**src/rtl/lenet_frame_sched.sv**
```systemverilog
// lenet_frame_sched
//   Frame-level sequencer for the LeNet accelerator. Tracks two ping-pong
//   input buffers filled by the host loader, launches one inference per
//   loaded buffer in strict alternating order, follows the accelerator
//   through its conv/fc1/fc2 phases and hands the result to the host over a
//   valid/ready handshake. A per-phase watchdog and a sticky error flag
//   guard against hung or misbehaving accelerator/host traffic.
//
// Ports
//   clk, srst          : clock, synchronous active-high reset
//   load_done/load_buf : host finished filling buffer load_buf (1-cycle pulse)
//   buf_free[1:0]      : bit i set when buffer i may be loaded by the host
//   conv_start         : 1-cycle start pulse to the accelerator
//   in_sel             : input buffer set the accelerator reads (SRAM A)
//   conv_done, fc1_done, fc2_done : phase-done pulses from the accelerator
//   result_valid/result_ready     : result handshake to the host
//   busy               : a frame is in flight (START..RESULT)
//   timeout_cycles     : watchdog limit per phase, 0 disables
//   err, err_code      : sticky error, 01 timeout / 10 protocol / 11 overwrite
//   clear_err          : leave the error state
//   frame_cnt          : completed frames, wraps
module lenet_frame_sched #(
   parameter int unsigned TIMEOUT_W   = 20,
   parameter int unsigned FRAME_CNT_W = 16
) (
   input  logic                   clk,
   input  logic                   srst,
   input  logic                   load_done,
   input  logic                   load_buf,
   output logic [1:0]             buf_free,
   output logic                   conv_start,
   output logic                   in_sel,
   input  logic                   conv_done,
   input  logic                   fc1_done,
   input  logic                   fc2_done,
   output logic                   result_valid,
   input  logic                   result_ready,
   output logic                   busy,
   input  logic [TIMEOUT_W-1:0]   timeout_cycles,
   output logic                   err,
   output logic [1:0]             err_code,
   input  logic                   clear_err,
   output logic [FRAME_CNT_W-1:0] frame_cnt
);

   typedef enum logic [2:0] {
      S_IDLE,
      S_START,
      S_CONV,
      S_FC1,
      S_FC2,
      S_RESULT,
      S_ERR
   } state_t;

   localparam logic [TIMEOUT_W-1:0]   WD_ONE  = TIMEOUT_W'(1);
   localparam logic [FRAME_CNT_W-1:0] CNT_ONE = FRAME_CNT_W'(1);

   state_t                 state, state_nx;
   logic [1:0]             pend, pend_nx;
   logic [1:0]             buf_free_nx;
   logic                   next_rd, next_rd_nx;
   logic                   in_sel_nx;
   logic [1:0]             err_code_nx;
   logic                   err_in_frame, err_in_frame_nx;
   logic [TIMEOUT_W-1:0]   wd, wd_nx;
   logic [FRAME_CNT_W-1:0] frame_cnt_nx;

   logic in_phase;
   logic exp_done;
   logic unexp_done;
   logic overwrite;
   logic wd_expire;

   // Event decode for the current state.
   always_comb begin
      in_phase = (state == S_CONV) || (state == S_FC1) || (state == S_FC2);
      exp_done = 1'b0;
      case (state)
         S_CONV:  exp_done = conv_done;
         S_FC1:   exp_done = fc1_done;
         S_FC2:   exp_done = fc2_done;
         default: exp_done = 1'b0;
      endcase
      unexp_done = (conv_done && (state != S_CONV)) ||
                   (fc1_done  && (state != S_FC1))  ||
                   (fc2_done  && (state != S_FC2));
      overwrite  = load_done && !buf_free[load_buf];
      // An expected done on the final watchdog cycle takes precedence.
      wd_expire  = in_phase && (timeout_cycles != '0) &&
                   (wd == (timeout_cycles - WD_ONE)) && !exp_done;
   end

   // Next-state and next-register logic.
   always_comb begin
      state_nx        = state;
      pend_nx         = pend;
      buf_free_nx     = buf_free;
      next_rd_nx      = next_rd;
      in_sel_nx       = in_sel;
      err_code_nx     = err_code;
      err_in_frame_nx = err_in_frame;
      frame_cnt_nx    = frame_cnt;

      if ((state != S_ERR) && (overwrite || unexp_done || wd_expire)) begin
         // Error entry pre-empts any normal transition in the same cycle.
         state_nx        = S_ERR;
         err_code_nx     = overwrite ? 2'b11 : (unexp_done ? 2'b10 : 2'b01);
         err_in_frame_nx = (state != S_IDLE);
      end else begin
         case (state)
            S_IDLE: begin
               if (pend[next_rd]) begin
                  in_sel_nx        = next_rd;
                  pend_nx[next_rd] = 1'b0;
                  state_nx         = S_START;
               end
            end
            S_START: state_nx = S_CONV;
            S_CONV: begin
               if (conv_done) begin
                  state_nx            = S_FC1;
                  buf_free_nx[in_sel] = 1'b1;
               end
            end
            S_FC1: if (fc1_done) state_nx = S_FC2;
            S_FC2: if (fc2_done) state_nx = S_RESULT;
            S_RESULT: begin
               if (result_ready) begin
                  state_nx     = S_IDLE;
                  frame_cnt_nx = frame_cnt + CNT_ONE;
                  next_rd_nx   = ~next_rd;
               end
            end
            S_ERR: begin
               if (clear_err) begin
                  state_nx        = S_IDLE;
                  err_code_nx     = 2'b00;
                  err_in_frame_nx = 1'b0;
                  // Only a frame that had left IDLE is dropped.
                  if (err_in_frame) begin
                     buf_free_nx[in_sel] = 1'b1;
                     next_rd_nx          = ~next_rd;
                  end
               end
            end
            default: state_nx = S_IDLE;
         endcase
      end

      // Valid loads are honoured in every state, layered on top of the
      // transition updates above; the check uses the registered buf_free.
      if (load_done && buf_free[load_buf]) begin
         buf_free_nx[load_buf] = 1'b0;
         pend_nx[load_buf]     = 1'b1;
      end

      if (state_nx != state) begin
         wd_nx = '0;
      end else if (in_phase) begin
         wd_nx = wd + WD_ONE;
      end else begin
         wd_nx = wd;
      end
   end

   // State register; outputs are registered from the next-state values so
   // they line up with the state they describe.
   always_ff @(posedge clk) begin
      if (srst) begin
         state        <= S_IDLE;
         pend         <= '0;
         buf_free     <= '1;
         next_rd      <= 1'b0;
         in_sel       <= 1'b0;
         err_code     <= '0;
         err_in_frame <= 1'b0;
         wd           <= '0;
         frame_cnt    <= '0;
         conv_start   <= 1'b0;
         result_valid <= 1'b0;
         busy         <= 1'b0;
         err          <= 1'b0;
      end else begin
         state        <= state_nx;
         pend         <= pend_nx;
         buf_free     <= buf_free_nx;
         next_rd      <= next_rd_nx;
         in_sel       <= in_sel_nx;
         err_code     <= err_code_nx;
         err_in_frame <= err_in_frame_nx;
         wd           <= wd_nx;
         frame_cnt    <= frame_cnt_nx;
         conv_start   <= (state_nx == S_START);
         result_valid <= (state_nx == S_RESULT);
         busy         <= (state_nx == S_START) || (state_nx == S_CONV) ||
                         (state_nx == S_FC1)   || (state_nx == S_FC2)  ||
                         (state_nx == S_RESULT);
         err          <= (state_nx == S_ERR);
      end
   end

endmodule
```
**config.mk**
```make
export PLATFORM = asap7
export DESIGN_NAME = lenet_frame_sched
export DESIGN_NICKNAME = d
export VERILOG_FILES = /design/src/rtl/lenet_frame_sched.sv
export SDC_FILE = /design/constraint.sdc
export NUM_CORES = 1
export LEC_CHECK = 0
export BUFFER_PORTS_ARGS = -buffer_cell BUFx4_ASAP7_75t_R
export CORE_ASPECT_RATIO = 0.7
export CORE_UTILIZATION = 40
export CORNER = WC
export DETAILED_ROUTE_END_ITERATION = 8
export HOLD_SLACK_MARGIN = 10.0
export SLEW_MARGIN = 20
export SYNTH_ARGS = -nofsm -noshare
export SYNTH_HDL_FRONTEND = slang
export SYNTH_SLANG_ARGS = --single-unit
export TNS_END_PERCENT = 1
```
**constraint.sdc**
```tcl
# times in ps, capacitances in fF
create_clock -name clk -period 830 [get_ports clk]
set_input_delay 166 -clock clk [delete_from_list [all_inputs] [get_ports clk]]
set_output_delay 166 -clock clk [all_outputs]
set_load 1 [all_outputs]
```
**Word-level counts from Yosys, hierarchy flattened**

Cells that the tools add are included.

- Output and inout bits: 25
- Bits in registers: 52

- Reduce and logical (&&, ||, !) cells: 35
- Muxes and demuxes: 41
- $add $sub $neg: 3
- Equal/unequal tests: 21
- Bitwise operators: 8
- Magnitude comparators: 6

Operators by type and width:

| operator | number |
|---|---|
| $mux W2 | 14 |
| $mux W3 | 7 |
| $pmux W3 S7 | 1 |
| $add A20 B1 Y20 const B | 1 |
| $eq A20 B20 Y1 | 1 |
| $reduce_bool A20 Y1 | 1 |
| $sub A20 B1 Y20 const B | 1 |
| $eq A3 B3 Y1 const B | 6 |
| $add A16 B1 Y16 const B | 1 |
| $mux W1 | 13 |
| $eq A3 B2 Y1 const B | 4 |
| $logic_and A1 B1 Y1 | 12 |
| $logic_or A1 B1 Y1 | 10 |
| $eq A3 B1 Y1 const B | 2 |
| $lt A1 B2 Y1 const B | 3 |
| $ne A2 B2 Y1 const B | 3 |
| $ne A3 B2 Y1 const B | 2 |
| $ne A3 B3 Y1 const B | 2 |
| $reduce_and A3 Y1 | 2 |
| $reduce_bool A2 Y1 | 3 |
| $reduce_and A5 Y1 | 1 |
| $and A2 B2 Y2 | 2 |
| $not A2 Y2 | 2 |
| $or A2 B2 Y2 | 2 |
| 12 further kinds | 18 |

**Logic depth before layout (Yosys ltp)**

- Word-level depth: 14
- Mapped depth: 14
- Gate-level depth less buffers: 9

**Worst setup path before layout**

No wires, ideal clock.

- Path kind: input-to-reg
- Start: input port timeout_cycles[0]
- End: register wd[10]
- Arrival time: 784.3 ps
- Cell stages on the path: 13
- Path buffers: 4
- Required time: 801.4 ps
- Setup slack: 17.1 ps
- Setup time: 28.6 ps
- Cells stage by stage: BUFx6f OR5x1 BUFx6f OR5x1 BUFx6f OR3x1 AO22x1 OR5x1 OA211x2 AOI21x1 AND5x2 BUFx12f AND3x4

- Word-level cells in the longest chain between the ends: 9
- Elaborated cells on any way between the ends: 11

RTL lines:

| element | line | source |
|---|---|---|
| from (decl) | 39 | `input logic [TIMEOUT_W-1:0] timeout_cycles,` |
| $sub A20 B1 Y20 or $reduce_bool A20 Y1 (tied branches) | 91, 90 |  |
| $eq A20 B20 Y1 or $logic_and A1 B1 Y1 (tied branches) | 91, 90 |  |
| $logic_and A1 B1 Y1 * | 90 | `wd_expire = in_phase && (timeout_cycles != '0) &&` |
| $logic_and A1 B1 Y1 * | 91 | `(wd == (timeout_cycles - WD_ONE)) && !exp_done;` |
| $logic_or A1 B1 Y1 * | 105 | `if ((state != S_ERR) && (overwrite \|\| unexp_done \|\| wd_expire)) begin` |
| $logic_and A1 B1 Y1 * | 105 |  |
| $mux W3 * | 105 |  |
| $ne A3 B3 Y1 * | 158 | `if (state_nx != state) begin` |
| $reduce_or A2 Y1 (no line) * | -- |  |
| to (signal assigned) | 192 | `wd <= wd_nx;` |
| to (decl) | 66 | `logic [TIMEOUT_W-1:0] wd, wd_nx;` |

Mark *: on every way between the ends. The rest lies on a longest branch, timed or not.
A chain may end at the register's enable or synchronous reset.

**Worst setup path in the final report**

- Start: input port timeout_cycles[4]
- End: register wd[1]

The elaborated chain is that of the path after synthesis.

==> summary.txt <==
Layout
  • Nets: 493
  • Most frequent cells in the layout: 58 x BUFx4, 52 x DFFHQNx1, 48 x INVx1
  • Post-Layout Cell Count: 532
  • Post-Layout Inst Area: 59.47 um2
  • Most common cell after layout, fill and taps aside: BUFx4
  • Share of cells above drive strength 1: 0.4073
  • P&R area growth vs syn: 15.39%
  • # diodes: 0

Placed design
  • RePlAce Congestion: 0.5578
  • Detailed placement HPWL: 783.7 um
  • Port Buf Inserts: 53
  • Placed cell count: 525
  • Cell Area, Placed: 58.82 um2

Synth
  • Library cells used by synthesis: 36
  • Cell taking the most area after synthesis: DFFHQNx1
  • Avg Inst Size Synth: 0.1289 um2
  • Post-Syn Area: 51.54 um2
  • Ys Warns: 1
  • Share of the synthesized area in the top cell type: 0.2942
  • Gate Count Post-Synth: 400
  • Synth Register Bits: 52
  • Top cells by area, synth: DFFHQNx1 29%, XNOR2x2 6.8%, OR3x1 5.3%
  • Register area share after synthesis: 0.2942
  • Syn Nets: 429

Setup path
  • Critical path fanouts, max: 9
  • Critical Path AT: 836 ps
  • CP delay by family, top: simple AND/OR/NAND/NOR gates
  • Data required time at the worst endpoint: 895 ps
  • CP bufs+invs: 3
  • Crit-path slowest cell: OR5x1
  • R2R cell count: 8
  • RR Endpoint: wd[19]
  • Worst flop-to-flop path startpoint: state[2]
  • CP cell instances: BUFx4, OR5x1, BUFx2, OR3x1, AO22x1, OR5x1, OR5x1, OA211x2, AOI21x1, AND5x2, BUFx6f, AND3x4
  • Worst path max stage delay: 94 ps
  • CP Class: input pin to flip-flop
  • Startpoint types: input pin
  • Crit-path most repeated cell: OR5x1
  • R2r setup slk: 139 ps
  • CP endpoint kind: flip-flop

CTS
  • Clk sinks: 52
  • Clock buffer depth: 2
  • CTS Root Cell: BUFx4
  • Worst-skew pair later-pin latency: 85 ps
  • Hold-fix buffers, CTS: 0
  • # resized after CTS: 0
  • Worst-path clk slew: 44 ps
  • # H-tree levels: 2
  • CTS tree: done
  • Cts bufs inserted: 5
  • Buffer count from post-CTS setup fixing: 0

STA
  • Worst-Margin Slew: 206.8 ps
  • RSZ-0062 raised after global routing: false
  • Post-route clock period utilization: 0.9294
  • F_max: 1296 MHz
  • Final setup vio count: 0
  • Final Max Tran Viols: 0
  • Final hold vios: 0
  • Fin Setup TNS: 0 ps
  • Fin Hold WS: 94.36 ps
  • Final min period: 771.4 ps
  • Relative slew slack: 0.3536
  • Clk_skew: 5.803 ps

Pwr
  • Leakage power: 812.9 nW
  • Pwr Density: 2046 nW/um2
  • Maximum VDD drop: 0.8238 mV

Routing
  • Total number of vias: 3,708
  • Wire length on M2: 467 um
  • WL per Instance: 1.863 um
  • Final wirelength: 991 um
  • Total iterations of the first detailed-routing run: 3
  • DR iter-0 viols: 76
  • M4 Wirelength: 64 um
  • Remaining DRCs: 0
  • Vias per inst: 6.970
  • ANT nets after route: 0
  • Top sig layer: M5
  • Routed wl M3: 432 um

GRT
  • Congestion Overflow GR: 0
  • Total track usage: 0.06829
  • Largest net degree at the start of global routing: 21
  • First-pass GRT wire length: 1.628 mm
  • Vias in the first global route: 3,477

Floorplanning
  • Rows: 34
  • CORE AREA: 123.9 um2
  • I/O pin count: 54
  • DIE AREA: 179.0 um2
  • Die X: 15.57 um
  • Initial Utilization: 0.4159
  • Chip Height: 11.50 um

Status
  • Outcome: finished clean

Worst hold path
  • HP Class: flip-flop to flip-flop
  • Hold EP: frame_cnt[14]
  • Hold depth: 1
  • Hold path start: frame_cnt[14]

Job
  • Max Cap Viol: 0
[synthesized netlist by cell type]
cell type / number
AND2x2: 20
AND2x4: 7
AND3x1: 18
AND3x4: 13
AND4x1: 6
AND5x1: 1
AND5x2: 1
AO211x2: 1
AO21x1: 16
AO221x1: 1
AO22x1: 4
AOI211x1: 1
AOI21x1: 10
BUFx12f: 2
BUFx2: 10
BUFx3: 3
BUFx6f: 3
DFFHQNx1: 52
INVx1: 48
MAJx2: 2
NAND2x1: 23
NAND3x1: 2
NOR2x1: 8
NOR3x1: 5
OA211x2: 5
OA21x2: 10
OA22x2: 1
OAI21x1: 15
OAI22x1: 2
OR2x2: 14
OR3x1: 31
OR4x1: 17
OR5x1: 14
XNOR2x1: 1
XNOR2x2: 22
XOR2x2: 11
[worst max-delay path by stage]
| stage | start | cells after the start | slack (ps) | to |
|---|---|---|---|---|
| 2_1_floorplan | timeout_cycles[0] | 13 | 17 | wd[10] |
| 3_3_place_gp | timeout_cycles[4] | 12 | -20 | wd[3] |
| 3_5_place_dp | timeout_cycles[4] | 12 | -31 | wd[3] |
| 4_1_cts | timeout_cycles[4] | 12 | 62 | wd[1] |
| 5_1_grt | timeout_cycles[4] | 12 | 46 | wd[3] |
| 6_report | timeout_cycles[4] | 12 | 59 | wd[1] |
[sequential cells by signal, indices dropped and copies added (netlist names)]
name	cells
wd	20
err	1
buf_free	2
pend	2
state	3
err_code	2
err_in_frame	1
in_sel	1
busy	1
frame_cnt	16
conv_start	1
next_rd	1
result_valid	1
[final cells by class]
cell class                 count  area (um2)
timing repair buffer          75       7.246
clock buffer                   5      0.5103
sequential                    52       15.16
tap                           68       1.983
multi-input combinational    282       32.32
inverter                      48       2.100
fill                         657       64.46
clock inverter                 2      0.1458
[routing by layer]
layer / vias up / global-route usage
M1: 1506 / -
M2: 1998 / 0.1754
M3: 166 / 0.1223
M4: 38 / 0.02031
M5: 0 / 0.01649
M6: 0 / 0
M7: - / 0
[logic make-up after synthesis]
kind of cell	count (synthesis)	synth area share
simple gates	180	0.3717
compound gates	66	0.1443
buf+inv	66	0.07864
flops	52	0.2942
xor+xnor	34	0.1061
fa+ha+maj	2	0.005092
[power breakdown]
group / leakage, nW / internal, mW / switching (mW)
clock: 10.4 / 0.00941 / 0.0184
combinational: 667 / 0.0156 / 0.0153
sequential: 135 / 0.0605 / 0.00175
total: 813 / 0.0854 / 0.0354
[metrics by stage]
stage                 util  total power [mW]  worst slack [ps]
finish              0.4799            0.1217             58.60
global placement    0.4746           0.09623            -19.70
floorplan                -           0.08828             17.13
global route        0.4799            0.1260             46.20
detailed placement  0.4746           0.09642            -31.11
CTS                 0.4799            0.1226             62.17
(Power assumes the default switching activity.)
